===== src/rtl/periph_bridge.sv =====
// periph_bridge: turns a held CPU request into a single-cycle one-hot strobe to one
// peripheral, waits out the peripheral's registered read latency, and returns
// zero-extended read data with a one-cycle acknowledge. Unmapped indices complete
// with an error and no strobe.
module periph_bridge #(
    parameter int unsigned NPERIPH = 4,
    parameter int unsigned ADDR_W  = 8
) (
    input  logic                   clk_i,
    input  logic                   rst_ni,
    input  logic                   cpu_req_i,
    input  logic                   cpu_we_i,
    input  logic [ADDR_W-1:0]      cpu_addr_i,
    input  logic [31:0]            cpu_wdata_i,
    output logic [31:0]            cpu_rdata_o,
    output logic                   cpu_ack_o,
    output logic                   cpu_err_o,
    output logic                   busy_o,
    output logic [NPERIPH-1:0]     p_ren_o,
    output logic [NPERIPH-1:0]     p_wen_o,
    output logic [7:0]             p_wdata_o,
    output logic [3:0]             p_reg_o,
    input  logic [8*NPERIPH-1:0]   p_rdata_i
);

    localparam int unsigned IdxW = ADDR_W - 4;

    typedef enum logic [1:0] {StIdle, StStrobe, StWait, StDone} state_e;

    state_e state_q, state_d;

    // Latched access attributes, held from accept until the access completes.
    logic              we_q, we_d;
    logic [IdxW-1:0]   idx_q, idx_d;
    logic              mapped_q, mapped_d;

    // Output registers.
    logic [NPERIPH-1:0] p_ren_q, p_ren_d;
    logic [NPERIPH-1:0] p_wen_q, p_wen_d;
    logic [7:0]         p_wdata_q, p_wdata_d;
    logic [3:0]         p_reg_q, p_reg_d;
    logic [31:0]        cpu_rdata_q, cpu_rdata_d;
    logic               cpu_ack_q, cpu_ack_d;
    logic               cpu_err_q, cpu_err_d;
    logic               busy_q, busy_d;

    logic [IdxW-1:0]    req_idx;
    logic               req_mapped;
    logic [NPERIPH-1:0] req_onehot;
    logic [7:0]         rd_byte;

    assign req_idx    = cpu_addr_i[ADDR_W-1:4];
    assign req_mapped = 32'(req_idx) < NPERIPH;

    // Decode the requested index into a one-hot peripheral select.
    always_comb begin
        req_onehot = '0;
        for (int unsigned i = 0; i < NPERIPH; i++) begin
            if (32'(req_idx) == i) begin
                req_onehot[i] = 1'b1;
            end
        end
    end

    // Pick the latched peripheral's read byte; a loop avoids out-of-range slicing.
    always_comb begin
        rd_byte = '0;
        for (int unsigned i = 0; i < NPERIPH; i++) begin
            if (32'(idx_q) == i) begin
                rd_byte = p_rdata_i[8*i +: 8];
            end
        end
    end

    // State register.
    always_ff @(posedge clk_i or negedge rst_ni) begin
        if (!rst_ni) begin
            state_q <= StIdle;
        end else begin
            state_q <= state_d;
        end
    end

    // Next-state logic: fixed four-cycle walk once a request is accepted.
    always_comb begin
        state_d = state_q;
        unique case (state_q)
            StIdle:   if (cpu_req_i) state_d = StStrobe;
            StStrobe: state_d = StWait;
            StWait:   state_d = StDone;
            StDone:   state_d = StIdle;
            default:  state_d = StIdle;
        endcase
    end

    // Output and datapath next-state logic; strobes and ack are single-cycle by default.
    always_comb begin
        we_d        = we_q;
        idx_d       = idx_q;
        mapped_d    = mapped_q;
        p_ren_d     = '0;
        p_wen_d     = '0;
        p_wdata_d   = p_wdata_q;
        p_reg_d     = p_reg_q;
        cpu_rdata_d = cpu_rdata_q;
        cpu_ack_d   = 1'b0;
        cpu_err_d   = 1'b0;
        busy_d      = (state_d != StIdle);

        unique case (state_q)
            StIdle: begin
                if (cpu_req_i) begin
                    we_d     = cpu_we_i;
                    idx_d    = req_idx;
                    mapped_d = req_mapped;
                    if (req_mapped) begin
                        p_wdata_d = cpu_wdata_i[7:0];
                        p_reg_d   = cpu_addr_i[3:0];
                        if (cpu_we_i) begin
                            p_wen_d = req_onehot;
                        end else begin
                            p_ren_d = req_onehot;
                        end
                    end
                end
            end
            StStrobe: begin
            end
            StWait: begin
                // Peripheral read data registered at the end of the strobe is valid now.
                cpu_ack_d   = 1'b1;
                cpu_err_d   = !mapped_q;
                cpu_rdata_d = (mapped_q && !we_q) ? {24'b0, rd_byte} : 32'b0;
            end
            StDone: begin
            end
            default: begin
            end
        endcase
    end

    // Datapath and output registers.
    always_ff @(posedge clk_i or negedge rst_ni) begin
        if (!rst_ni) begin
            we_q        <= 1'b0;
            idx_q       <= '0;
            mapped_q    <= 1'b0;
            p_ren_q     <= '0;
            p_wen_q     <= '0;
            p_wdata_q   <= '0;
            p_reg_q     <= '0;
            cpu_rdata_q <= '0;
            cpu_ack_q   <= 1'b0;
            cpu_err_q   <= 1'b0;
            busy_q      <= 1'b0;
        end else begin
            we_q        <= we_d;
            idx_q       <= idx_d;
            mapped_q    <= mapped_d;
            p_ren_q     <= p_ren_d;
            p_wen_q     <= p_wen_d;
            p_wdata_q   <= p_wdata_d;
            p_reg_q     <= p_reg_d;
            cpu_rdata_q <= cpu_rdata_d;
            cpu_ack_q   <= cpu_ack_d;
            cpu_err_q   <= cpu_err_d;
            busy_q      <= busy_d;
        end
    end

    assign p_ren_o     = p_ren_q;
    assign p_wen_o     = p_wen_q;
    assign p_wdata_o   = p_wdata_q;
    assign p_reg_o     = p_reg_q;
    assign cpu_rdata_o = cpu_rdata_q;
    assign cpu_ack_o   = cpu_ack_q;
    assign cpu_err_o   = cpu_err_q;
    assign busy_o      = busy_q;

endmodule


===== config.mk =====
export PLATFORM = ihp-sg13g2
export DESIGN_NAME = periph_bridge
export DESIGN_NICKNAME = d
export VERILOG_FILES = /design/src/rtl/periph_bridge.sv
export SDC_FILE = /design/constraint.sdc
export NUM_CORES = 1
export LEC_CHECK = 0
export BUFFER_PORTS_ARGS = -buffer_cell sg13g2_buf_2
export CORE_AREA = 18 18 104 107
export CTS_CLUSTER_SIZE = 8
export DETAILED_ROUTE_END_ITERATION = 8
export DIE_AREA = 0 0 122 125
export PLACE_DENSITY = 0.9
export SLEW_MARGIN = 20
export SYNTH_ARGS = -nofsm -noshare
export SYNTH_HDL_FRONTEND = slang
export SYNTH_SLANG_ARGS = --single-unit

===== constraint.sdc =====
create_clock -name clk_i -period 2.45 [get_ports clk_i]
set_clock_uncertainty 0.15 [all_clocks]
set_input_delay 0.245 -clock clk_i [delete_from_list [all_inputs] [get_ports clk_i]]
set_output_delay 0.245 -clock clk_i [all_outputs]
set_load 0.02 [all_outputs]

===== ihp-sg13g2_excerpts/config.mk =====
# Excerpt of ihp-sg13g2/config.mk
# The design's config.mk overrides what is set with ?=.
export DONT_USE_CELLS += \
sg13g2_lgcp_1 \
sg13g2_sighold \
sg13g2_slgcp_1 \
sg13g2_dfrbp_2
export IO_PLACER_V ?= Metal2
export IO_PLACER_H ?= Metal3
export MIN_ROUTING_LAYER    ?= Metal2
export MAX_ROUTING_LAYER    ?= Metal5

===== ihp-sg13g2_excerpts/tech.lef =====
# Excerpt of ihp-sg13g2/lef/sg13g2_tech.lef
LAYER Metal2
  TYPE ROUTING ;
  DIRECTION VERTICAL ;
  PITCH 0.48 ;
  WIDTH 0.20 ;
END Metal2
LAYER Metal3
  TYPE ROUTING ;
  DIRECTION HORIZONTAL ;
  PITCH 0.42 ;
  WIDTH 0.20 ;
END Metal3
LAYER Metal4
  TYPE ROUTING ;
  DIRECTION VERTICAL ;
  PITCH 0.48 ;
  WIDTH 0.20 ;
END Metal4
LAYER Metal5
  TYPE ROUTING ;
  DIRECTION HORIZONTAL ;
  PITCH 0.42 ;
  WIDTH 0.20 ;
END Metal5
# Excerpt of ihp-sg13g2/lef/sg13g2_stdcell.lef
SITE CoreSite
  CLASS CORE ;
  SIZE 0.48 BY 3.78 ;
END CoreSite

===== ihp-sg13g2_excerpts/setRC.tcl =====
# Excerpt of ihp-sg13g2/setRC.tcl
# kohm/um and pF/um, for estimates until the routed wires are extracted.
set_layer_rc -layer Metal2 -resistance 2.53519E-03 -capacitance 1.69121E-04
set_layer_rc -layer Metal3 -resistance 1.54329E-03 -capacitance 1.82832E-04
set_layer_rc -layer Metal4 -resistance 6.31424E-04 -capacitance 1.66454E-04
set_layer_rc -layer Metal5 -resistance 6.84051E-04 -capacitance 8.57431E-05
set_wire_rc -signal -resistance 2.07259E-03 -capacitance 1.73072E-04
set_wire_rc -clock -resistance 2.48603E-03 -capacitance 1.44812E-04

===== ihp-sg13g2_excerpts/cells.lib =====
/* An excerpt, not the whole library; the values are those that the flow read. Cells: for some kinds
   of gate, the type with the most total area after synthesis (run 1). It also covers part of the
   worst setup path after synthesis (run 1). Delay tables are given for some arcs of that path, cut
   to the rows and columns near its slews and loads. Of an arc's conditions, only those that set its
   delay on the path are kept. Everything else is left out. */
/* ihp-sg13g2/lib/sg13g2_stdcell_typ_1p20V_25C.lib */
library (sg13g2_stdcell_typ_1p20V_25C) {
  delay_model : table_lookup;
  capacitive_load_unit (1,pf);
  leakage_power_unit : "1pW";
  time_unit : "1ns";
  voltage_unit : "1V";
  nom_temperature : 25;
  nom_voltage : 1.2;
  operating_conditions (sg13g2_stdcell_typ_1p20V_25C) {
    process : 1;
    temperature : 25;
    voltage : 1.2;
  }
  lu_table_template (TIMING_DELAY_7x7ds1) {
    variable_1 : input_net_transition;
    variable_2 : total_output_net_capacitance;
  }
  cell (sg13g2_buf_1) {
    area : 7.2576;
    cell_leakage_power : 110.317;
    pin (X) {
      direction : "output";
      function : "A";
    }
    pin (A) {
      direction : "input";
      capacitance : 0.00226339;
      rise_capacitance : 0.00229273;
      fall_capacitance : 0.00223405;
    }
  }
  cell (sg13g2_buf_8) {
    area : 23.5872;
    pin (X) {
      direction : "output";
      function : "A";
      timing () {
        related_pin : "A";
        timing_sense : positive_unate;
        timing_type : combinational;
        cell_rise (TIMING_DELAY_7x7ds1) {
          index_1 ("0.174, 0.3294");
          index_2 ("0.001, 0.1872");
          values ( \
            "0.118276, 0.194256", \
            "0.153844, 0.234287" \
          );
        }
      }
    }
    pin (A) {
      direction : "input";
      capacitance : 0.00856578;
      rise_capacitance : 0.00870885;
      fall_capacitance : 0.00842272;
    }
  }
  cell (sg13g2_dfrbpq_1) {
    area : 48.9888;
    cell_leakage_power : 510.516;
    pin (Q) {
      direction : "output";
      function : "IQ";
      timing () {
        related_pin : "CLK";
        timing_sense : non_unate;
        timing_type : rising_edge;
        cell_fall (TIMING_DELAY_7x7ds1) {
          index_1 ("0.0186, 0.0966, 0.174");
          index_2 ("0.001, 0.0234, 0.039");
          values ( \
            "0.154285, 0.209118, 0.243731", \
            "0.191894, 0.246853, 0.281603", \
            "0.217177, 0.272107, 0.306819" \
          );
        }
      }
    }
    pin (CLK) {
      direction : "input";
      capacitance : 0.00276968;
      rise_capacitance : 0.00296935;
      fall_capacitance : 0.00253673;
    }
    pin (D) {
      direction : "input";
      capacitance : 0.00141962;
      rise_capacitance : 0.00140953;
      fall_capacitance : 0.00142972;
    }
    pin (RESET_B) {
      direction : "input";
      capacitance : 0.00508666;
      rise_capacitance : 0.00509659;
      fall_capacitance : 0.00507838;
    }
    ff (IQ,IQN) {
      clear : "RESET_B'";
      clocked_on : "CLK";
      next_state : "D";
    }
  }
  cell (sg13g2_mux2_1) {
    area : 18.144;
    pin (X) {
      direction : "output";
      function : "(!S*A0)+(S*A1)";
      timing () {
        related_pin : "S";
        timing_sense : negative_unate;
        timing_type : combinational;
        when : "(A0 * !A1)";
        cell_fall (TIMING_DELAY_7x7ds1) {
          index_1 ("0.0186, 0.0966");
          index_2 ("0.001, 0.0234, 0.039");
          values ( \
            "0.138607, 0.204684, 0.240811", \
            "0.171992, 0.237997, 0.274246" \
          );
        }
      }
    }
    pin (A0) {
      direction : "input";
      capacitance : 0.00278055;
      rise_capacitance : 0.00282301;
      fall_capacitance : 0.00273808;
    }
    pin (A1) {
      direction : "input";
      capacitance : 0.00288461;
      rise_capacitance : 0.0029269;
      fall_capacitance : 0.00284232;
    }
    pin (S) {
      direction : "input";
      capacitance : 0.00505031;
      rise_capacitance : 0.00509659;
      fall_capacitance : 0.00500403;
    }
  }
  cell (sg13g2_mux4_1) {
    area : 38.1024;
    cell_leakage_power : 464.975;
    pin (X) {
      direction : "output";
      function : "(A0*(!S0*!S1))+(A1*(S0*!S1))+(A2*(!S0*S1))+(A3*(S0*S1))";
    }
    pin (A0) {
      direction : "input";
      capacitance : 0.0027824;
      rise_capacitance : 0.00282588;
      fall_capacitance : 0.00273892;
    }
    pin (A1) {
      direction : "input";
      capacitance : 0.00275974;
      rise_capacitance : 0.00280055;
      fall_capacitance : 0.00271894;
    }
    pin (A2) {
      direction : "input";
      capacitance : 0.00278105;
      rise_capacitance : 0.0028228;
      fall_capacitance : 0.0027393;
    }
    pin (A3) {
      direction : "input";
      capacitance : 0.00284281;
      rise_capacitance : 0.00288339;
      fall_capacitance : 0.00280222;
    }
    pin (S0) {
      direction : "input";
      capacitance : 0.00824878;
      rise_capacitance : 0.00983066;
      fall_capacitance : 0.0066669;
    }
    pin (S1) {
      direction : "input";
      capacitance : 0.00501805;
      rise_capacitance : 0.0050733;
      fall_capacitance : 0.0049628;
    }
  }
  cell (sg13g2_nand2b_2) {
    area : 14.5152;
    pin (Y) {
      direction : "output";
      function : "!(!A_N*B)";
      timing () {
        related_pin : "A_N";
        timing_sense : positive_unate;
        timing_type : combinational;
        cell_fall (TIMING_DELAY_7x7ds1) {
          index_1 ("0.0186, 0.0966");
          index_2 ("0.001, 0.0468");
          values ( \
            "0.0842136, 0.188233", \
            "0.122387, 0.226631" \
          );
        }
      }
    }
    pin (A_N) {
      direction : "input";
      capacitance : 0.00219968;
      rise_capacitance : 0.00223209;
      fall_capacitance : 0.00216728;
    }
    pin (B) {
      direction : "input";
      capacitance : 0.00561566;
      rise_capacitance : 0.00570838;
      fall_capacitance : 0.00552294;
    }
  }
  cell (sg13g2_nor4_2) {
    area : 21.7728;
    pin (Y) {
      direction : "output";
      function : "!(A+B+C+D)";
      timing () {
        related_pin : "D";
        timing_sense : negative_unate;
        timing_type : combinational;
        cell_rise (TIMING_DELAY_7x7ds1) {
          index_1 ("0.0186, 0.0966");
          index_2 ("0.001, 0.0468, 0.078");
          values ( \
            "0.0622659, 0.339914, 0.524625", \
            "0.0865372, 0.365531, 0.550956" \
          );
        }
      }
    }
    pin (A) {
      direction : "input";
      capacitance : 0.00575888;
      rise_capacitance : 0.00569235;
      fall_capacitance : 0.0058254;
    }
    pin (B) {
      direction : "input";
      capacitance : 0.00571716;
      rise_capacitance : 0.00569981;
      fall_capacitance : 0.0057345;
    }
    pin (C) {
      direction : "input";
      capacitance : 0.00567206;
      rise_capacitance : 0.00570015;
      fall_capacitance : 0.00564397;
    }
    pin (D) {
      direction : "input";
      capacitance : 0.00553397;
      rise_capacitance : 0.00571868;
      fall_capacitance : 0.00534926;
    }
  }
}

* The excerpt's cells in the synthesized netlist (run 1)
** Cells by type
- dfrbpq_1 :: count 39, total area 1910.6 sq um
- mux4_1 :: count 8, total area 304.8 sq um
- mux2_1 :: count 13, total area 235.9 sq um
- buf_1 :: count 26, total area 188.7 sq um
- buf_8 :: count 2, total area 47.2 sq um
- nor4_2 :: count 2, total area 43.5 sq um
- nand2b_2 :: count 1, total area 14.5 sq um
- other types (16) :: count 50, total area 502.6 sq um
- total :: count 141, total area 3247.8 sq um

* Worst setup path after synthesis (run 1), arc by arc
OpenSTA, ideal clock, no wires.
** Start of the path
- Kind :: reg-to-reg
- Launch clock arrival :: 0.0000 ns
** Arcs
- dfrbpq_1 :: timing arc CLK->Q, edges rise->fall, slew at the input 0.0000 ns, load capacitance 0.0223 pF, arc delay 0.1974 ns
- nand2b_2 :: timing arc A_N->Y, edges fall->fall, slew at the input 0.0755 ns, load capacitance 0.0085 pF, arc delay 0.1291 ns
- nor4_2 :: timing arc D->Y, edges fall->rise, slew at the input 0.0420 ns, load capacitance 0.0240 pF, arc delay 0.2090 ns
- buf_8 :: timing arc A->X, edges rise->rise, slew at the input 0.2588 ns, load capacitance 0.0486 pF, arc delay 0.1577 ns
- mux2_1 :: timing arc S->X, edges rise->fall, slew at the input 0.0473 ns, load capacitance 0.0014 pF, arc delay 0.1521 ns
** End of the path
- Arrival :: 0.8453 ns
- Required time :: 2.1779 ns
- Slack :: 1.3326 ns

==> results of run 1 <==
[critical path, delay by kind of cell, from the launching register on]
family | cells | cell delay [ns]
AND/OR/NAND/NOR | 2 | 0.45
buffers and inverters | 1 | 0.30
flip-flops | 1 | 0.23
multiplexers | 1 | 0.22
[flip-flops by register name, summed over array words and instances, names as in the netlist, 2 cells and up]
name / flops
cpu_rdata_o: 8
p_wdata_o: 8
idx_q: 4
p_reg_o: 4
p_ren_o: 4
p_wen_o: 4
state_q: 2
[area by class of cell]
cell class	count	area [um2]	area share, %
clock inverter	1	5.44	0.132
sequential	39	1910	46.3
tie	24	174	4.22
multi-input combinational	71	1080	26.1
inverter	1	5.44	0.132
timing repair buffer	93	824	19.9
clock buffer	9	131	3.16
[power breakdown]
part / switching (mW) / internal, mW
clock network: 0.129 / 0.135
logic: 0.270 / 0.331
registers: 0.0752 / 1.14
[placed cells by master (no fill, tap or decap)]
master and instances:
a21o_1 9, a21oi_1 1, and2_1 8, buf_1 11, buf_2 82, buf_4 9
dfrbpq_1 39, inv_1 2, mux2_1 13, mux2_2 3, mux4_1 8, nand2_1 3
nand2_2 1, nand2b_1 3, nand2b_2 1, nand3_1 2, nor2_1 8, nor3_1 6
nor4_1 1, nor4_2 2, o21ai_1 1, tielo 24, xor2_1 1
[metrics by stage]
step | power, mW | cells | hold WS, ns | setup WS (ns)
2_1_floorplan | 1.65 | 164 | 0.0952 | 1.33
3_3_place_gp | 1.81 | 228 | 0.119 | 0.970
3_5_place_dp | 1.83 | 228 | 0.122 | 0.952
4_1_cts | 2.10 | 238 | 0.0276 | 0.980
5_1_grt | 2.18 | 238 | 0.0216 | 0.884
6_report | 2.08 | 238 | 0.0359 | 0.989
[logic make-up (layout without fill, tap and decap cells)]
kind of cell           after synthesis  after routing
flip-flops                          39             39
AND/OR/NAND/NOR                     35             35
buffers and inverters               30            104
multiplexers                        24             24
AO/OA/AOI/OAI                       11             11
other                                1             24
XOR/XNOR                             1              1
[path summary, 6_finish.rpt]
path                                from             end  slack [ns]
min in group asynchronous         rst_ni        mapped_q        0.12
max                           state_q[0]    p_wdata_o[5]        0.99
min reg2reg                     mapped_q       cpu_err_o        0.13
max reg2reg                   state_q[0]    p_wdata_o[5]        0.99
max in group asynchronous         rst_ni  cpu_rdata_o[7]        1.52
min                        cpu_addr_i[5]      p_wen_o[1]        0.04
[metal layers]
layer / share of wire [%] / wire length, um
Metal2: 57 / 3880
Metal3: 43 / 2960
Metal4: 0.16 / 11
Metal5: 0 / 0
==> impl_metrics.json, run 1 <==
{
  "finalSetupViolations": 0,
  "antenna_found_initial": 0,
  "grt_max_degree": 9,
  "die-area_um2": 15300,
  "p_per_area_nw_per_um2": 503,
  "synth_comb_area_leader": "multiplexers",
  "busiest_layer": "Metal2",
  "timing.fmax_mhz": 684,
  "clockBufferDepth": 2,
  "drc": 0,
  "drv_slew": 0,
  "synth_cell_type_count": 23,
  "cp-end-kind": "flop",
  "synth.avg_cell_area_um2": 23.0,
  "dpl.hpwl_mm": 5.70,
  "finish.utilization_pct": 55.6,
  "place_congestion": 0.542,
  "synth_seq_cells": 39,
  "synthMuxAreaShare_pct": 18.5,
  "die_y_um": 125,
  "gr-total-overflow": 0,
  "rsz0062_at_grt": "no",
  "crit_required_ns": 2.40,
  "synth-xor-area-share_pct": 0.447,
  "grt_util_metal4_pct": 0,
  "ys.flop_type": "dfrbpq_1",
  "cts_made_buffers": 9,
  "fin_crit_ns": 1.46,
  "cts_max_level": 3,
  "syn_to_final_growth_pct": 27.2,
  "grtUsagemetal3_pct": 9.79,
  "synth_area_leader_cell": "dfrbpq_1",
  "postCtsHoldBufs": 0,
  "root_buffer": "buf_4",
  "via_count": 1201,
  "taps": 0,
  "yosys_warnings": 1,
  "worst_hold_path.num_cells": 2,
  "fin_area_um2": 4130,
  "cp_cell_sequence": "nand2b_2 > nor4_2 > buf_1 > mux2_1",
  "synth.area.top_cells": "dfrbpq_1 (59%), mux4_1 (9.4%), mux2_1 (7.3%), buf_1 (5.8%), a21o_1 (3.5%)",
  "syn_area_um2": 3250,
  "hold_viol": 0,
  "synth_compound_area_share_pct": 4.08,
  "vias_per_cell": 5.05,
  "cp_slowest_cell": "nor4_2",
  "core_area_um2": 7430,
  "path_max_fanout": 8,
  "start_util_pct": 43.7,
  "postRouteAntennaNets": 0,
  "use_metal2_pct": 15.8,
  "grt_pass1_wl_mm": 10.2,
  "synth_cells": 141,
  "fp.dieW_um": 122,
  "antenna_cells": 0,
  "post-cts-setup-buffers": 0,
  "crit_path_start_kind": "flop",
  "yosysTopAreaCellShare_pct": 58.8,
  "cts_tree": "done",
  "hold_class": "input pin to flop",
  "irDropWorstVdd_mv": 3.97,
  "synth-simple-area-share_pct": 10.2,
  "grt_usage_pct": 6.25,
  "synth.most_common_cell": "dfrbpq_1",
  "p_leak_nw": 229,
  "crit_arrival_ns": 1.41,
  "drt_iter0_drc": 56,
  "n_fill_cell": 419,
  "ff2ff_path_depth": 4,
  "min_period_over_period_pct": 59.6,
  "cts_resized": 0,
  "synth_seq_area_share_pct": 58.8,
  "cts.sinks": 39,
  "drt_wl_total_mm": 6.86,
  "maxCapViolCount": 0,
  "status": "completed",
  "wl_per_cell_um": 28.8,
  "path_clk_slew_ns": 0.04,
  "io_buffers": 82,
  "drtPass1Iterations": 4,
  "post_dp_cell_area_um2": 3990,
  "rows": 23,
  "cpPeakStageDelay_ns": 0.31,
  "drive_gt1_share_pct": 41.2,
  "setup-tns-final_ns": 0,
  "drv_fanout": 0,
  "nets": 315,
  "slew_headroom_pct": 84.4,
  "synth_common_cells": "dfrbpq_1 (39), buf_1 (26), mux2_1 (13), a21o_1 (9)",
  "critical_path_class": "flop to flop",
  "worst_slew_pin_slew_ns": 0.392,
  "ioPinCount": 131,
  "clk_latency_ns": 0.22,
  "grt_pass1_vias": 1415
}
Note: power is estimated with default switching activity, not from simulation.
==> run 2, diff against run 1 <==
--- a/config.mk
+++ b/config.mk
@@ -6,11 +6,11 @@
 export NUM_CORES = 1
 export LEC_CHECK = 0
 export BUFFER_PORTS_ARGS = -buffer_cell sg13g2_buf_2
-export CORE_AREA = 18 18 104 107
+export CORE_AREA = 18 18 105 108
 export CTS_CLUSTER_SIZE = 8
 export DETAILED_ROUTE_END_ITERATION = 8
-export DIE_AREA = 0 0 122 125
-export PLACE_DENSITY = 0.9
+export DIE_AREA = 0 0 123 126
+export PLACE_DENSITY = 0.88
 export SLEW_MARGIN = 20
 export SYNTH_ARGS = -nofsm -noshare
 export SYNTH_HDL_FRONTEND = slang
==> constraint.sdc (replaced) <==
create_clock -name clk_i -period 1.52 [get_ports clk_i]
set_clock_uncertainty 0.15 [all_clocks]
set_input_delay 0.152 -clock clk_i [delete_from_list [all_inputs] [get_ports clk_i]]
set_output_delay 0.152 -clock clk_i [all_outputs]
set_load 0.02 [all_outputs]
==> impl_metrics.json, run 2 (synthesis results as in run 1) <==
{
  "status": "completed",
  "clockBufferDepth": 2,
  "gr-total-overflow": 0,
  "rows": 23,
  "clk_latency_ns": 0.22,
  "postCtsHoldBufs": 16,
  "p_leak_nw": 226,
  "crit_path_start_kind": "input pin",
  "final_cell_mix": "buf_2 (85), dfrbpq_1 (39), tielo (24)",
  "worst_hold_path.num_cells": 3,
  "cp.depth": 6,
  "critical_path_class": "input pin to flop",
  "swShare_pct": 22.9,
  "hold_viol": 0,
  "cp_common_cell": "dlygate4sd3_1",
  "drv_fanout": 0,
  "drt_wl_total_mm": 7.07,
  "slew_headroom_pct": 85.9,
  "startpoint": "cpu_addr_i[6]",
  "n_fill_cell": 370,
  "drv_slew": 0,
  "regArea_um2": 1910,
  "min_period_over_period_pct": 90.6,
  "seqPwrFrac_pct": 57.5,
  "cpPeakStageDelay_ns": 0.39,
  "cp_cell_sequence": "dlygate4sd3_1 > buf_2 > nor2_1 > nand3_1 > nor3_1 > dlygate4sd3_1",
  "post-cts-setup-buffers": 0,
  "syn_to_final_growth_pct": 37.3,
  "cp_slowest_cell": "dlygate4sd3_1",
  "drtPass1Iterations": 4,
  "fin_crit_ns": 1.38,
  "busiest_layer": "Metal2",
  "grt_util_metal4_pct": 0,
  "root_buffer": "buf_4",
  "antenna_cells": 0,
  "switchingPower_mw": 0.776,
  "cts_made_buffers": 9,
  "multi_input_area_um2": 1080,
  "timing.rr.end": "p_wdata_o[5]",
  "cp-end-kind": "flop",
  "whs_ns": 0.0110,
  "worst_slew_pin_slew_ns": 0.354,
  "dpl.hpwl_mm": 5.62,
  "die_y_um": 126,
  "timing.fmax_mhz": 726,
  "intPower_mw": 2.61,
  "cts.sinks": 39,
  "cts_tree": "done",
  "ff2ff_path_depth": 4,
  "grt_max_degree": 9,
  "reg2reg_slack_ns": 0.22,
  "final_common_cell": "buf_2",
  "ioPinCount": 131,
  "use_metal2_pct": 16.0,
  "path_max_fanout": 4,
  "crit_arrival_ns": 1.33,
  "core_area_um2": 7510,
  "die-area_um2": 15500,
  "post_dp_cell_area_um2": 4010,
  "p_total_mw": 3.39,
  "reg2reg_from": "state_q[0]",
  "maxCapViolCount": 0,
  "cts_max_level": 3,
  "grt_pass1_wl_mm": 10.5,
  "grtUsagemetal3_pct": 10.1,
  "place_congestion": 0.574,
  "worstHoldEndpoint": "state_q[0]",
  "irDropWorstVdd_mv": 3.32,
  "drt_iter0_drc": 37,
  "taps": 0,
  "fp.dieW_um": 123,
  "setup-tns-final_ns": 0,
  "nets": 335,
  "start_util_pct": 43.2,
  "path_clk_slew_ns": 0.04,
  "drc": 0,
  "wl_per_cell_um": 27.4,
  "postRouteAntennaNets": 0,
  "via_count": 1300,
  "pwr-share-clk_pct": 12.9,
  "combPwrFrac_pct": 29.5,
  "grt_usage_pct": 6.32,
  "finalSetupViolations": 0,
  "cts_resized": 0,
  "hold_start": "cpu_req_i",
  "path_buf_inv": 3,
  "vias_per_cell": 5.04,
  "antenna_found_initial": 0,
  "drive_gt1_share_pct": 39.5,
  "grt_pass1_vias": 1485,
  "fin_area_um2": 4460,
  "p_per_area_nw_per_um2": 759,
  "hold_class": "input pin to flop",
  "rsz0062_at_grt": "no",
  "crit_required_ns": 1.47,
  "io_buffers": 82,
  "crit_family": "buffers and inverters"
}
[run 2: per-stage QoR]
step | setup WS [ns] | util, % | std cells
after floorplan | 0.403 | - | 164
after global placement | 0.214 | 53.4 | 229
after detailed placement | 0.199 | 53.4 | 229
after CTS | 0.183 | 58.7 | 255
after global routing | 0.0678 | 59.4 | 258
final | 0.142 | 59.4 | 258
[run 2: worst min-delay path, cell delays in order]
cell and delay (ns):
buf_2 0.09, nor2_1 0.07, nor2_1 0.04
[run 2: worst max path at each step]
stage              endpoint
2_1_floorplan    p_reg_o[0]
3_3_place_gp   p_wdata_o[7]
3_5_place_dp     p_reg_o[0]
4_1_cts          p_reg_o[0]
5_1_grt          p_wen_o[1]
6_report         p_wen_o[1]
[run 2: final cells by class]
class                      instances  area share (%)
multi-input combinational         71            24.2
sequential                        39            42.8
tie                               24            3.91
clock inverter                     1           0.122
clock buffer                       9            2.93
inverter                           1           0.122
timing repair buffer             113            25.9
[run 2: routing by layer]
| layer | wire length (um) | vias up |
|---|---|---|
| Metal1 | - | 717 |
| Metal4 | 58 | 0 |
| Metal3 | 3070 | 12 |
| Metal5 | 0 | - |
| Metal2 | 3940 | 571 |
[run 2: power by group through the flow]
stage / clock [mW] / sequential [mW] / combinational (mW)
floorplan: 0 / 2.05 / 0.600
global placement: 0 / 1.96 / 0.964
detailed placement: 0 / 1.97 / 0.981
CTS: 0.450 / 1.95 / 1.01
global route: 0.497 / 1.98 / 1.08
finish: 0.438 / 1.95 / 1.00
==> run 3, diff against run 2 <==
--- a/config.mk
+++ b/config.mk
@@ -11,6 +11,7 @@
 export DETAILED_ROUTE_END_ITERATION = 8
 export DIE_AREA = 0 0 123 126
 export PLACE_DENSITY = 0.88
+export RECOVER_POWER = 50
 export SLEW_MARGIN = 20
 export SYNTH_ARGS = -nofsm -noshare
 export SYNTH_HDL_FRONTEND = slang
==> impl_metrics.json, run 3 (synthesis results as in run 1) <==
{
  "nets": 335,
  "postRouteAntennaNets": 0,
  "min_period_over_period_pct": 90.5,
  "reg2reg_slack_ns": 0.21,
  "gr-total-overflow": 0,
  "swShare_pct": 23.2,
  "drv_fanout": 0,
  "path_clk_slew_ns": 0.04,
  "dpl.hpwl_mm": 5.62,
  "cts.sinks": 39,
  "fin_ws_ns": 0.144,
  "io_buffers": 82,
  "fin_cells": 258,
  "seqPwrFrac_pct": 58.2,
  "setup-tns-final_ns": 0,
  "critical_path_class": "input pin to flop",
  "crit_arrival_ns": 1.33,
  "grt_pass1_wl_mm": 10.5,
  "post-cts-setup-buffers": 0,
  "wl_per_cell_um": 27.4,
  "drv_slew": 0,
  "drt_iter0_drc": 33,
  "grt_pass1_vias": 1485,
  "drtPass1Iterations": 4,
  "syn_to_final_growth_pct": 35.5,
  "hold_viol": 0,
  "path_max_fanout": 8,
  "ioPinCount": 131,
  "drive_gt1_share_pct": 26.7,
  "grt_usage_pct": 6.32,
  "final_cell_mix": "buf_2 (52), buf_1 (41), dfrbpq_1 (39)",
  "p_per_area_nw_per_um2": 759,
  "worst_slew_pin_slew_ns": 0.355,
  "crit_path_start_kind": "input pin",
  "drc": 0,
  "die-area_um2": 15500,
  "rsz0062_at_grt": "no",
  "finalSetupViolations": 0,
  "core_area_um2": 7510,
  "timing.fmax_mhz": 727,
  "intPower_mw": 2.57,
  "maxCapViolCount": 0,
  "via_count": 1295,
  "pwr-share-clk_pct": 13.1,
  "drt_wl_total_mm": 7.06,
  "root_buffer": "buf_4",
  "start_util_pct": 43.2,
  "cp-end-kind": "flop",
  "place_congestion": 0.574,
  "final_common_cell": "buf_2",
  "antenna_cells": 0,
  "cts_made_buffers": 9,
  "grt_max_degree": 9,
  "die_y_um": 126,
  "dp.cells": 229,
  "post-place-ws_ns": 0.199,
  "hold_class": "input pin to flop",
  "clk_latency_ns": 0.22,
  "fp.dieW_um": 123,
  "rows": 23,
  "n_fill_cell": 378,
  "p_leak_nw": 227,
  "antenna_found_initial": 0,
  "switchingPower_mw": 0.773,
  "slew_headroom_pct": 85.8,
  "irDropWorstVdd_mv": 4.74,
  "combPwrFrac_pct": 28.6,
  "cts_tree": "done",
  "clockBufferDepth": 2,
  "status": "completed",
  "cts_max_level": 3,
  "fin_crit_ns": 1.38,
  "taps": 0,
  "vias_per_cell": 5.02,
  "crit_required_ns": 1.48
}
==> run 3: changes by cell type in the layout (fill, tap and decap cells not counted) <==
cell / change
buf_1: +33
buf_2: -33
==> run 3: path summary, 6_finish.rpt <==
check                               from              to  cells after the start
min                            cpu_req_i      state_q[0]                      3
max                        cpu_addr_i[6]      p_reg_o[0]                      5
min in group asynchronous         rst_ni    p_wdata_o[1]                      2
max reg2reg                   state_q[0]      p_reg_o[0]                      4
min reg2reg                     mapped_q       cpu_err_o                      1
max in group asynchronous         rst_ni  cpu_rdata_o[0]                      4
==> run 3: per-stage QoR <==
| step | power [mW] | cell area [um2] | hold WS, ns | util (%) |
|---|---|---|---|---|
| after floorplan | 2.65 | 3410 | 0.0607 | - |
| after global placement | 2.92 | 4010 | 0.122 | 53.4 |
| after CTS | 3.41 | 4410 | 0.000956 | 58.7 |
| final | 3.34 | 4400 | 0.00640 | 58.6 |
| after global routing | 3.50 | 4400 | 0.0150 | 58.6 |
| after detailed placement | 2.95 | 4010 | 0.123 | 53.4 |
==> run 3: worst max-delay path: stages <==
cell           delay, ns
dlygate4sd3_1       0.36
buf_2               0.10
nor4_2              0.31
buf_4               0.23
mux2_1              0.17
==> run 3: timing repair <==
| item | CTS | global route |
|---|---|---|
| resized for setup | 0 | 0 |
| hold buffers | 16 | 3 |
| setup endpoints to repair | 0 | 0 |
| hold endpoints to repair | 21 | 4 |
==> run 3: area by class of cell <==
class	instances	area, um2	area share (%)
multi-input cells	71	1080	24.5
clock inverters	1	5.44	0.124
repair buffers	113	1090	24.9
tie cells	24	174	3.96
inverters	1	5.44	0.124
flip-flops and latches	39	1910	43.4
clock buffers	9	131	2.97
==> run 3: power by group through the flow <==
| stage | clock (mW) | sequential [mW] | combinational (mW) |
|---|---|---|---|
| final | 0.439 | 1.94 | 0.957 |
| after global routing | 0.497 | 1.97 | 1.03 |
| after CTS | 0.450 | 1.95 | 1.01 |
| after detailed placement | 0 | 1.97 | 0.981 |
| after global placement | 0 | 1.96 | 0.964 |
| after floorplan | 0 | 2.05 | 0.600 |
==> run 3: metal layers <==
metal	track usage, %	share of wire (%)	wire length, um	vias up
Metal5	0	0	0	-
Metal1	-	-	-	718
Metal4	0	0.41	29	0
Metal3	10.1	43	3040	8
Metal2	16.0	57	3990	569
